$ cat config.mk
export PLATFORM = ihp-sg13g2
export DESIGN_NAME = ifu_fetch_ctrl
export DESIGN_NICKNAME = d
export VERILOG_FILES = /design/src/rtl/core_pkg.sv /design/src/rtl/ifu_fetch_ctrl.sv
export SDC_FILE = /design/constraint.sdc
export NUM_CORES = 1
export LEC_CHECK = 0
export ABC_AREA = 1
export BUFFER_PORTS_ARGS = -buffer_cell sg13g2_buf_4
export CELL_PAD_IN_SITES_DETAIL_PLACEMENT = 2
export CELL_PAD_IN_SITES_GLOBAL_PLACEMENT = 2
export CORE_ASPECT_RATIO = 1.1
export CORE_MARGIN = 25
export CORE_UTILIZATION = 32
export CTS_CLUSTER_SIZE = 7
export DETAILED_ROUTE_END_ITERATION = 8
export PLACE_DENSITY = 0.95
export SYNTH_ARGS = -nofsm -noshare
export SYNTH_HDL_FRONTEND = slang
export SYNTH_SLANG_ARGS = --single-unit
$ cat constraint.sdc
create_clock -name clk -period 2.9 [get_ports clk]
set_input_delay 0.58 -clock clk [delete_from_list [all_inputs] [get_ports clk]]
set_output_delay 0.58 -clock clk [all_outputs]
set_load 0.02 [all_outputs]
$ cat src/rtl/core_pkg.sv
// Shared fetch-side definitions: FSM state encoding, the fault-substitution
// instruction and the AXI read response codes.
package core_pkg;

    typedef enum logic [1:0] {
        ST_IDLE = 2'd0,
        ST_ADDR = 2'd1,
        ST_DATA = 2'd2,
        ST_OUT  = 2'd3
    } fetch_state_e;

    localparam logic [31:0] NOP_INST = 32'h0000_0013;  // addi x0,x0,0

    localparam logic [1:0] RESP_OKAY   = 2'b00;
    localparam logic [1:0] RESP_SLVERR = 2'b10;
    localparam logic [1:0] RESP_DECERR = 2'b11;

endpackage

$ cat src/rtl/ifu_fetch_ctrl.sv
// Instruction fetch controller: one AXI4-Lite read per accepted PC, result
// handed to decode over valid/ready. At most one fetch in flight.
//
// state | meaning
// IDLE  | waiting for a PC; pc_ready unless flushing
// ADDR  | AR channel presented, waiting for arready
// DATA  | waiting for the R beat; drop marks a fetch killed by flush
// OUT   | instruction held for decode until accepted or flushed
module ifu_fetch_ctrl
    import core_pkg::*;
#(
    parameter int          ADDR_W   = 32,
    parameter int          DATA_W   = 32,
    parameter logic [31:0] NOP_INST = core_pkg::NOP_INST
) (
    input  logic              clk,
    input  logic              rst,
    input  logic              pc_valid,
    output logic              pc_ready,
    input  logic [ADDR_W-1:0] pc_addr,
    input  logic              flush,
    output logic [ADDR_W-1:0] araddr,
    output logic              arvalid,
    input  logic              arready,
    input  logic [DATA_W-1:0] rdata,
    input  logic [1:0]        rresp,
    input  logic              rvalid,
    output logic              rready,
    output logic              inst_valid,
    input  logic              inst_ready,
    output logic [DATA_W-1:0] inst,
    output logic [ADDR_W-1:0] inst_pc,
    output logic              inst_fault
);

    if (DATA_W != 32) begin : g_bad_data_w
        $error("ifu_fetch_ctrl: DATA_W must be 32");
    end

    fetch_state_e      state, state_n;
    logic              drop, drop_n;
    logic [ADDR_W-1:0] addr_q, addr_n;
    logic [DATA_W-1:0] inst_q, inst_n;
    logic              fault_q, fault_n;

    always_ff @(posedge clk) begin
        if (rst) begin
            state   <= ST_IDLE;
            drop    <= 1'b0;
            addr_q  <= '0;
            inst_q  <= '0;
            fault_q <= 1'b0;
        end else begin
            state   <= state_n;
            drop    <= drop_n;
            addr_q  <= addr_n;
            inst_q  <= inst_n;
            fault_q <= fault_n;
        end
    end

    always_comb begin
        state_n    = state;
        drop_n     = drop;
        addr_n     = addr_q;
        inst_n     = inst_q;
        fault_n    = fault_q;
        pc_ready   = 1'b0;
        araddr     = '0;
        arvalid    = 1'b0;
        rready     = 1'b0;
        inst_valid = 1'b0;
        inst       = '0;
        inst_pc    = '0;
        inst_fault = 1'b0;

        // Handshake outputs are held low while rst is asserted so nothing is
        // accepted or consumed on the reset edge.
        if (!rst) begin
            unique case (state)
                ST_IDLE: begin
                    pc_ready = !flush;
                    if (pc_valid && !flush) begin
                        addr_n = pc_addr;
                        if (pc_addr[1:0] != 2'b00) begin
                            inst_n  = NOP_INST;
                            fault_n = 1'b1;
                            state_n = ST_OUT;
                        end else begin
                            state_n = ST_ADDR;
                        end
                    end
                end
                ST_ADDR: begin
                    arvalid = 1'b1;
                    araddr  = addr_q;
                    if (flush) drop_n = 1'b1;
                    if (arready) state_n = ST_DATA;
                end
                ST_DATA: begin
                    rready = 1'b1;
                    if (rvalid) begin
                        drop_n  = 1'b0;
                        state_n = ST_IDLE;
                        if (!drop && !flush) begin
                            inst_n  = (rresp == RESP_OKAY) ? rdata : NOP_INST;
                            fault_n = (rresp != RESP_OKAY);
                            state_n = ST_OUT;
                        end
                    end else if (flush) begin
                        drop_n = 1'b1;
                    end
                end
                ST_OUT: begin
                    inst_valid = !flush;
                    inst       = inst_q;
                    inst_pc    = addr_q;
                    inst_fault = fault_q;
                    if (flush || inst_ready) state_n = ST_IDLE;
                end
                default: state_n = ST_IDLE;
            endcase
        end
    end

endmodule

After elaboration in Yosys (flattened, before gate mapping)
Index checks and enable logic that the tools add are counted.

storage, ports and cells
  register bits = 68
  bits of input ports = 73
  output and inout port bits = 101
  word-level logic and storage cells = 65

cells by class
  equality and inequality tests = 9
  mux-type cells = 37
  reductions and logical operators = 14

operators by type and width
  operator              number
  $mux W32              11
  $pmux W32 S2          1
  $mux W1               16
  $mux W2               6
  $ne A2 B2 Y1 const B  6
  $pmux W2 S4           1
  $reduce_bool A2 Y1    4
  $reduce_and A5 Y1     1
  $eq A2 B2 Y1 const B  2
  $logic_not A2 Y1      2
  $pmux W1 S2           2
  $reduce_and A4 Y1     1
  $eq A2 B1 Y1 const B  1
  $logic_and A1 B1 Y1   2
  $logic_not A1 Y1      2
  $reduce_and A2 Y1     1
  $logic_or A1 B1 Y1    1

Depth between registers and ports, before layout
Gate-level depths: netlist of the first run.

  depth in word-level cells = 5
  depth in mapped cells = 10
  mapped depth without buffers = 8

Least setup slack after synthesis of the first run
No wires, ideal clock.

  path kind = input to output
  start = in rst
  end = out araddr[0]
  arrival = 1.159 ns
  data required time = 2.320 ns
  setup slack = 1.161 ns
  stages = 4
  path buffers = 1
  path through = nor2_1 > inv_1 > buf_1 > nor2_1

between the ends
  cells in the longest elaborated chain, start to end = 1

RTL lines
  item         RTL line              RTL
  from (decl)  ifu_fetch_ctrl.sv:17  input logic rst,
  $mux W32     ifu_fetch_ctrl.sv:79  if (!rst) begin
  to (decl)    ifu_fetch_ctrl.sv:22  output logic [ADDR_W-1:0] araddr,

No other way between the ends.

Worst setup path in the final report of the first run
  start = in rst
  end = out inst[2]

between the ends
  cells in the longest elaborated chain, start to end = 1

RTL lines
  item       RTL line              RTL
  $mux W32   ifu_fetch_ctrl.sv:79
  to (decl)  ifu_fetch_ctrl.sv:31  output logic [DATA_W-1:0] inst,

No other way between the ends.

==> flow_summary.html, run 1 <==
<table>
<tr><th>Metric</th><th>Value</th></tr>
<tr><th colspan="2">Finish</th></tr>
<tr><td>Number of fillers in the final layout</td><td>1461</td></tr>
<tr><td>Number of nets in the layout</td><td>832</td></tr>
<tr><td>Share of layout cells above drive strength 1</td><td>28.61%</td></tr>
<tr><td>Post-layout instance area</td><td>0.01086 mm2</td></tr>
<tr><td>Synthesis-to-finish area growth</td><td>52.57%</td></tr>
<tr><td>Antenna diodes</td><td>0</td></tr>
<tr><th colspan="2">STA</th></tr>
<tr><td>Clock skew</td><td>0.003869 ns</td></tr>
<tr><td>Setup repair after global routing missed its margin</td><td>false</td></tr>
<tr><td>Post-Route Setup TNS</td><td>0 ns</td></tr>
<tr><td>Number of endpoints with negative hold slack in the final report</td><td>0</td></tr>
<tr><td>Min cycle time layout</td><td>2.244 ns</td></tr>
<tr><td>Slew @ Worst Pin</td><td>0.2423 ns</td></tr>
<tr><td>Number of max-slew violations in the final report</td><td>0</td></tr>
<tr><td>Number of max-fanout violations in the final report</td><td>1</td></tr>
<tr><td>Final setup fails</td><td>0</td></tr>
<tr><td>Fmax</td><td>0.4456 GHz</td></tr>
<tr><td>Worst slew slack as a fraction of its limit</td><td>90.34%</td></tr>
<tr><td>Part of the cycle the worst path needs</td><td>77.38%</td></tr>
<tr><th colspan="2">Synth</th></tr>
<tr><td>Commonest cells in the netlist</td><td>85 x nor3_1, 68 x dfrbpq_1, 64 x nor2_1</td></tr>
<tr><td>Post-synthesis instance area</td><td>0.007120 mm2</td></tr>
<tr><td>Total of flip-flops plus latches after synthesis</td><td>68</td></tr>
<tr><td>Fraction of post-synthesis cell area in the top cell type by area</td><td>46.79%</td></tr>
<tr><td>Primary FF master, synth</td><td>dfrbpq_1</td></tr>
<tr><td>Number of standard cells after synthesis</td><td>486</td></tr>
<tr><td>Biggest area contributors in the synthesized netlist</td><td>dfrbpq_1 47%, nor3_1 11%, nor2_1 6.5%</td></tr>
<tr><td>Cell type with the largest total area after synthesis</td><td>dfrbpq_1</td></tr>
<tr><td>Fraction of the yosys area taken by sequential cells</td><td>46.79%</td></tr>
<tr><td>Cell with the most instances after synthesis</td><td>nor3_1</td></tr>
<tr><td>Number of warnings issued by yosys</td><td>1</td></tr>
<tr><td>Number of library cell types mapped by synthesis</td><td>25</td></tr>
<tr><td>Syn Area/Cell</td><td>14.65 um2</td></tr>
<tr><th colspan="2">Routing</th></tr>
<tr><td>1st-iter DRT viols</td><td>184</td></tr>
<tr><td>Routed via count divided by cell count</td><td>5.386</td></tr>
<tr><td>DR vias</td><td>4142</td></tr>
<tr><td>Routed WL</td><td>24670 um</td></tr>
<tr><td>Length of the first detailed-routing pass in iterations</td><td>4</td></tr>
<tr><td>Number of nets with antenna violations after detailed routing</td><td>0</td></tr>
<tr><td>Post-route DRC</td><td>0</td></tr>
<tr><td>DR WL/cell</td><td>32.09 um</td></tr>
<tr><th colspan="2">Worst setup path</th></tr>
<tr><td>Highest cell delay on the worst timing path</td><td>0.21 ns</td></tr>
<tr><td>Most Frequent Cell on Critical Path</td><td>buf_1</td></tr>
<tr><td>Crit end category</td><td>output pin</td></tr>
<tr><td>Required time worst endpoint</td><td>2.32 ns</td></tr>
<tr><td>Type of element launching the critical path</td><td>input port</td></tr>
<tr><td>Series of cell instances along the critical path</td><td>buf_4 -&gt; buf_1 -&gt; inv_1 -&gt; buf_1 -&gt; buf_1 -&gt; and3_1 -&gt; buf_4</td></tr>
<tr><td>CP Class</td><td>input port to output pin</td></tr>
<tr><td>Worst-path maximum fanout</td><td>8</td></tr>
<tr><td>Slowest stage cell, crit path</td><td>inv_1</td></tr>
<tr><td>Arrival time at the worst endpoint</td><td>1.66 ns</td></tr>
<tr><th colspan="2">CTS</th></tr>
<tr><td>Maximum clock insertion buffer count</td><td>2</td></tr>
<tr><td>Number of hold-repair buffers added at the cts stage</td><td>0</td></tr>
<tr><td>CTS buffer count</td><td>17</td></tr>
<tr><td>Clock tree from TritonCTS</td><td>done</td></tr>
<tr><td>Clock insertion delay at the later pin of the skew report</td><td>0.29 ns</td></tr>
<tr><td>Setup Buffers After CTS</td><td>0</td></tr>
<tr><td>Number of H-tree branching levels</td><td>4</td></tr>
<tr><td>Clock input transition at the sequential cells of the worst setup and hold paths</td><td>0.03 ns</td></tr>
<tr><td>Clock sink count</td><td>68</td></tr>
<tr><td>Clock root buffer</td><td>buf_8</td></tr>
<tr><td>Number of gates resized after CTS</td><td>0</td></tr>
<tr><th colspan="2">GRT</th></tr>
<tr><td>Initial antenna violation count</td><td>0</td></tr>
<tr><td>Wire length of the first global-routing pass</td><td>37040 um</td></tr>
<tr><td>Pin count of the biggest net entering global routing</td><td>17</td></tr>
<tr><td>Overflow left after global routing</td><td>0</td></tr>
<tr><td>Global-route total usage across every layer</td><td>8.522%</td></tr>
<tr><td>Number of global-route vias before repair</td><td>4737</td></tr>
<tr><th colspan="2">Floorplan</th></tr>
<tr><td>Well Taps</td><td>0</td></tr>
<tr><td>Total Die Area</td><td>0.03968 mm2</td></tr>
<tr><td>Starting density of the core</td><td>32.44%</td></tr>
<tr><td>Die X</td><td>192.2 um</td></tr>
<tr><td>Core ar.</td><td>0.02195 mm2</td></tr>
<tr><td>Std-Cell Rows</td><td>41</td></tr>
<tr><td>Number of top-level pins</td><td>174</td></tr>
<tr><td>Die Span Y</td><td>206.4 um</td></tr>
<tr><th colspan="2">Worst hold path</th></tr>
<tr><td>Min-Delay Path Class</td><td>flip-flop to flip-flop</td></tr>
<tr><th colspan="2">Pwr</th></tr>
<tr><td>Power per standard cell area</td><td>323.8 mW/mm2</td></tr>
<tr><td>Leakage power summed over all cells</td><td>755.1 nW</td></tr>
<tr><td>VDD IR-drop max</td><td>7371 uV</td></tr>
<tr><th colspan="2">Status</th></tr>
<tr><td>Run status</td><td>finished with violations</td></tr>
<tr><td>Failing checks</td><td>max-fanout violations</td></tr>
<tr><th colspan="2">Placed design</th></tr>
<tr><td>Area after DPL</td><td>0.01005 mm2</td></tr>
<tr><td>Global placer's final weighted congestion</td><td>0.5871</td></tr>
<tr><td>Estimated wirelength of the detail-placed design</td><td>19790 um</td></tr>
<tr><td>Port Buffers</td><td>173</td></tr>
<tr><th colspan="2">Job</th></tr>
<tr><td>Max_cap viols</td><td>0</td></tr>
</table>
flip-flops by register name, indices dropped and copies added, names as in the netlist:
register,cells
drop,1
state,2
inst_q,32
addr_q,32
fault_q,1
stage by stage:
step / worst slack (ns) / total power, mW / cells / util, % / hold slack (ns)
final: 0.6560 / 3.518 / 769 / 49.50 / 0.3129
after global routing: 0.5272 / 3.684 / 769 / 49.50 / 0.3273
after CTS: 0.6238 / 3.547 / 769 / 49.50 / 0.3114
after detailed placement: 0.6277 / 2.313 / 740 / 45.79 / 0.3010
after global placement: 0.7056 / 2.256 / 740 / 45.79 / 0.2985
after floorplan: 1.161 / 2.122 / 553 / - / 0.2822
path summary, 6_finish.rpt:
check,from,end,slack (ns),depth (start not counted)
setup / recovery,rst,inst[2],0.66,7
hold reg to reg,inst_q[15]$_SDFFE_PP0P_,inst_q[15]$_SDFFE_PP0P_,0.31,2
hold / removal,inst_q[15]$_SDFFE_PP0P_,inst_q[15]$_SDFFE_PP0P_,0.31,2
setup reg to reg,state[1]$_SDFFE_PP0P_,inst_q[22]$_SDFFE_PP0P_,1.30,9
metal layers:
layer / vias up / share of wire [%] / wire length [um] / track usage (%)
Metal5: - / 0 / 0 / 0
Metal4: 0 / 1.0 / 257 / 0
Metal2: 1967 / 55 / 13550 / 21.97
Metal3: 34 / 44 / 10870 / 13.09
Metal1: 2141 / - / - / -
critical path, delay by kind of cell:
| family | cells | cell delay (ns) |
|---|---|---|
| buffers and inverters | 6 | 0.92 |
| and+or+nand+nor | 1 | 0.17 |
cells by family after synthesis:
group / after synthesis / share of synthesized area, %
other: 1 / 0.1019
buffers and inverters: 84 / 9.939
AND/OR/NAND/NOR: 265 / 34.43
AO/OA/AOI/OAI: 68 / 8.741
flip-flops: 68 / 46.79
cell usage in the layout, fill, tap and decap left out:
| master | count |
|---|---|
| buf_4 | 173 |
| nor3_1 | 85 |
| dfrbpq_1 | 68 |
| tiehi | 68 |
| nor2_1 | 64 |
| buf_1 | 56 |
| inv_1 | 52 |
| and3_1 | 33 |
| o21ai_1 | 33 |
| a21oi_1 | 33 |
| nand2_1 | 24 |
| nor2b_1 | 23 |
| nor2_2 | 20 |
| buf_16 | 16 |
| nor3_2 | 4 |
| nand2_2 | 3 |
| nand3b_1 | 3 |
| nand3_1 | 3 |
| inv_2 | 2 |
| nand2b_1 | 2 |
| nand2b_2 | 1 |
| a22oi_1 | 1 |
| a21o_1 | 1 |
| buf_8 | 1 |
layout make-up:
cell class                 instances  area [um2]  share of cell area [%]
clock inverter                    12       65.32                  0.6013
multi-input combinational        333        3074                   28.29
clock buffer                      17       749.3                   6.898
inverter                          42       232.2                   2.138
timing repair buffer             229        2918                   26.86
sequential                        68        3331                   30.67
tie                               68       493.5                   4.543
power by group:
part           internal (mW)  switching (mW)
clock network          0.837           0.361
logic                  0.250           0.445
registers               1.55          0.0741
No activity file was read; power rests on OpenSTA's default activity.
==> inputs of run 2 (changes only) <==
Settings changed: ABC_AREA 1 to 0, CORE_UTILIZATION 32 to 30, PLACE_DENSITY 0.95 to 0.9.
Clock period 2.9 ns to 2.2 ns, I/O delays scaled along.
==> flow_summary.html, run 2 <==
<table>
<tr><th>Metric</th><th>Value</th></tr>
<tr><th colspan="2">Synth</th></tr>
<tr><td>Fraction of the yosys area taken by sequential cells</td><td>48.15%</td></tr>
<tr><td>Syn Area/Cell</td><td>15.41 um2</td></tr>
<tr><td>Cell type with the largest total area after synthesis</td><td>dfrbpq_1</td></tr>
<tr><td>Number of standard cells after synthesis</td><td>449</td></tr>
<tr><td>Primary FF master, synth</td><td>dfrbpq_1</td></tr>
<tr><td>Number of library cell types mapped by synthesis</td><td>26</td></tr>
<tr><td>Biggest area contributors in the synthesized netlist</td><td>dfrbpq_1 48%, and2_1 13%, nand2_1 7.0%</td></tr>
<tr><td>Total of flip-flops plus latches after synthesis</td><td>68</td></tr>
<tr><td>Commonest cells in the netlist</td><td>99 x and2_1, 68 x dfrbpq_1, 67 x nand2_1</td></tr>
<tr><td>Cell with the most instances after synthesis</td><td>and2_1</td></tr>
<tr><td>Post-synthesis instance area</td><td>0.006918 mm2</td></tr>
<tr><td>Number of warnings issued by yosys</td><td>1</td></tr>
<tr><td>Fraction of post-synthesis cell area in the top cell type by area</td><td>48.15%</td></tr>
<tr><th colspan="2">Worst setup path</th></tr>
<tr><td>Setup slack on the worst flop-to-flop path</td><td>0.61 ns</td></tr>
<tr><td>Highest cell delay on the worst timing path</td><td>0.22 ns</td></tr>
<tr><td>Required time worst endpoint</td><td>1.76 ns</td></tr>
<tr><td>Series of cell instances along the critical path</td><td>nor2b_1 -&gt; and2_1 -&gt; buf_2 -&gt; buf_1 -&gt; and2_1 -&gt; buf_4</td></tr>
<tr><td>Worst-path maximum fanout</td><td>8</td></tr>
<tr><td>Count of buffer and inverter cells on the critical path</td><td>3</td></tr>
<tr><td>Crit end category</td><td>output pin</td></tr>
<tr><td>Most Frequent Cell on Critical Path</td><td>and2_1</td></tr>
<tr><td>Dominant delay contributor by cell family on the critical path</td><td>simple AND/OR/NAND/NOR gates</td></tr>
<tr><td>Arrival time at the worst endpoint</td><td>1.48 ns</td></tr>
<tr><td>CP Class</td><td>flip-flop to output pin</td></tr>
<tr><td>Type of element launching the critical path</td><td>flip-flop</td></tr>
<tr><td>Slowest stage cell, crit path</td><td>dfrbpq_1</td></tr>
<tr><th colspan="2">Routing</th></tr>
<tr><td>Length of the first detailed-routing pass in iterations</td><td>4</td></tr>
<tr><td>Metal3 wirelength from detailed routing</td><td>9960 um</td></tr>
<tr><td>Routed via count divided by cell count</td><td>5.403</td></tr>
<tr><td>Metal2 wire length</td><td>13190 um</td></tr>
<tr><td>Post-route DRC</td><td>0</td></tr>
<tr><td>DR WL/cell</td><td>31.81 um</td></tr>
<tr><td>Metal4 wire length</td><td>73 um</td></tr>
<tr><td>1st-iter DRT viols</td><td>186</td></tr>
<tr><td>DR vias</td><td>3944</td></tr>
<tr><td>Number of nets with antenna violations after detailed routing</td><td>0</td></tr>
<tr><td>Top routing layer in use</td><td>Metal4</td></tr>
<tr><td>Routed WL</td><td>23220 um</td></tr>
<tr><th colspan="2">Status</th></tr>
<tr><td>Run status</td><td>finished with violations</td></tr>
<tr><td>Failing checks</td><td>max-fanout violations</td></tr>
<tr><th colspan="2">STA</th></tr>
<tr><td>Number of max-slew violations in the final report</td><td>0</td></tr>
<tr><td>Post-route setup slack</td><td>0.2761 ns</td></tr>
<tr><td>Clock skew</td><td>0.002612 ns</td></tr>
<tr><td>Final setup fails</td><td>0</td></tr>
<tr><td>Slew @ Worst Pin</td><td>0.3229 ns</td></tr>
<tr><td>Fmax</td><td>0.5198 GHz</td></tr>
<tr><td>Number of endpoints with negative hold slack in the final report</td><td>0</td></tr>
<tr><td>Worst slew slack as a fraction of its limit</td><td>87.12%</td></tr>
<tr><td>Hold Worst Slack</td><td>0.2898 ns</td></tr>
<tr><td>Part of the cycle the worst path needs</td><td>87.45%</td></tr>
<tr><td>Setup repair after global routing missed its margin</td><td>false</td></tr>
<tr><td>Number of max-fanout violations in the final report</td><td>1</td></tr>
<tr><td>Min cycle time layout</td><td>1.924 ns</td></tr>
<tr><td>Post-Route Setup TNS</td><td>0 ns</td></tr>
<tr><th colspan="2">Finish</th></tr>
<tr><td>Synthesis-to-finish area growth</td><td>52.98%</td></tr>
<tr><td>Post-layout utilization of the core</td><td>47.42%</td></tr>
<tr><td>Number of fillers in the final layout</td><td>1492</td></tr>
<tr><td>Number of nets in the layout</td><td>793</td></tr>
<tr><td>Share of layout cells above drive strength 1</td><td>26.85%</td></tr>
<tr><td>Highest-count cells in the layout ignoring fill and taps</td><td>173 x buf_4, 99 x and2_1, 68 x dfrbpq_1, 68 x tiehi, 67 x nand2_1</td></tr>
<tr><td>Antenna diodes</td><td>0</td></tr>
<tr><td>Most common cell after layout, fill and taps aside</td><td>buf_4</td></tr>
<tr><td>Registers with the most flip-flops</td><td>addr_q x32, inst_q x32, state x2</td></tr>
<tr><th colspan="2">CTS</th></tr>
<tr><td>Clock insertion delay at the later pin of the skew report</td><td>0.29 ns</td></tr>
<tr><td>Clock root buffer</td><td>buf_8</td></tr>
<tr><td>Setup Buffers After CTS</td><td>0</td></tr>
<tr><td>Number of H-tree branching levels</td><td>4</td></tr>
<tr><td>Number of hold-repair buffers added at the cts stage</td><td>0</td></tr>
<tr><td>Number of gates resized after CTS</td><td>0</td></tr>
<tr><td>CTS buffer count</td><td>17</td></tr>
<tr><td>Clock input transition at the sequential cells of the worst setup and hold paths</td><td>0.03 ns</td></tr>
<tr><td>Clock tree from TritonCTS</td><td>done</td></tr>
<tr><td>Maximum clock insertion buffer count</td><td>2</td></tr>
<tr><td>Clock sink count</td><td>68</td></tr>
<tr><th colspan="2">Floorplan</th></tr>
<tr><td>Die Span Y</td><td>209.3 um</td></tr>
<tr><td>Well Taps</td><td>0</td></tr>
<tr><td>Starting density of the core</td><td>31.00%</td></tr>
<tr><td>Std-Cell Rows</td><td>41</td></tr>
<tr><td>Total Die Area</td><td>0.04076 mm2</td></tr>
<tr><td>Die X</td><td>194.8 um</td></tr>
<tr><td>Number of top-level pins</td><td>174</td></tr>
<tr><td>Core ar.</td><td>0.02232 mm2</td></tr>
<tr><th colspan="2">Placed design</th></tr>
<tr><td>Estimated wirelength of the detail-placed design</td><td>19090 um</td></tr>
<tr><td>Minimum setup slack after placement</td><td>0.3165 ns</td></tr>
<tr><td>Port Buffers</td><td>173</td></tr>
<tr><td>Global placer's final weighted congestion</td><td>0.5815</td></tr>
<tr><th colspan="2">Pwr</th></tr>
<tr><td>Clock power frac</td><td>42.4%</td></tr>
<tr><td>Power per standard cell area</td><td>350.9 mW/mm2</td></tr>
<tr><td>VDD IR-drop max</td><td>10130 uV</td></tr>
<tr><td>Sw Pwr</td><td>0.7095 mW</td></tr>
<tr><td>Net switching fraction of the power</td><td>19.10%</td></tr>
<tr><td>Leakage power summed over all cells</td><td>795.2 nW</td></tr>
<tr><td>Register share of total power</td><td>48.1%</td></tr>
<tr><td>Power Internal</td><td>3.004 mW</td></tr>
<tr><td>Combinational power share</td><td>9.4%</td></tr>
<tr><th colspan="2">GRT</th></tr>
<tr><td>Wire length of the first global-routing pass</td><td>34840 um</td></tr>
<tr><td>Number of global-route vias before repair</td><td>4387</td></tr>
<tr><td>Overflow left after global routing</td><td>0</td></tr>
<tr><td>Pin count of the biggest net entering global routing</td><td>17</td></tr>
<tr><td>Global-route total usage across every layer</td><td>7.653%</td></tr>
<tr><td>Initial antenna violation count</td><td>0</td></tr>
<tr><th colspan="2">Job</th></tr>
<tr><td>Max_cap viols</td><td>0</td></tr>
<tr><th colspan="2">Worst hold path</th></tr>
<tr><td>Min-Delay Path Class</td><td>flip-flop to flip-flop</td></tr>
</table>
[run 2: cell count changes in the layout (fill, tap and decap cells not counted), moves of 37 or more]
cell	change
nor3_1	-77
nand2_1	+43
inv_1	-37
and2_1	+99
nor2_1	-61
[run 2: cells by family after synthesis]
kind of cell,count (synthesis),synth area share [%]
simple gates,257,33.07
compound gates,73,9.782
flops,68,48.15
buf+inv,48,8.366
mux,2,0.5245
other cells,1,0.1049
[run 2: stage by stage]
| step | instances | power [mW] | instance area (um2) |
|---|---|---|---|
| 2_1_floorplan | 516 | 2.027 | 7405 |
| 6_report | 730 | 3.714 | 10580 |
| 5_1_grt | 730 | 3.834 | 10580 |
| 3_3_place_gp | 701 | 2.130 | 9769 |
| 4_1_cts | 730 | 3.736 | 10580 |
| 3_5_place_dp | 701 | 2.151 | 9769 |
[run 2: worst min-delay path, cell delays in order (launching register included)]
cell      delay (ns)
dfrbpq_1        0.17
nand4_1         0.04
o21ai_1         0.04
[run 2: worst paths after layout]
kind	from	cells after the start	endpoint
max	state[1]$_SDFFE_PP0P_	6	inst_pc[16]
min reg2reg	inst_q[21]$_SDFFE_PP0P_	2	inst_q[21]$_SDFFE_PP0P_
min	inst_q[21]$_SDFFE_PP0P_	2	inst_q[21]$_SDFFE_PP0P_
max reg2reg	state[1]$_SDFFE_PP0P_	7	inst_q[30]$_SDFFE_PP0P_
[run 2: final cells by class]
type / count / area, um2 / area share, %
clock buffers: 17 / 749.3 / 7.080
clock inverters: 12 / 65.32 / 0.6172
inverters: 3 / 16.33 / 0.1543
multi-input cells: 332 / 3001 / 28.36
flip-flops and latches: 68 / 3331 / 31.48
tie cells: 68 / 493.5 / 4.663
repair buffers: 230 / 2927 / 27.65
[run 2: power by group through the flow]
| stage | sequential [mW] | clock, mW | combinational [mW] |
|---|---|---|---|
| after floorplan | 1.79 | 0 | 0.238 |
| after global placement | 1.80 | 0 | 0.331 |
| after detailed placement | 1.80 | 0 | 0.347 |
| after CTS | 1.79 | 1.60 | 0.351 |
| after global routing | 1.79 | 1.65 | 0.390 |
| final | 1.79 | 1.58 | 0.351 |
[run 2: metal layers]
layer / up-vias / track usage, %
Metal1: 2047 / -
Metal4: 0 / 0
Metal3: 22 / 11.67
Metal5: - / 0
Metal2: 1875 / 19.83
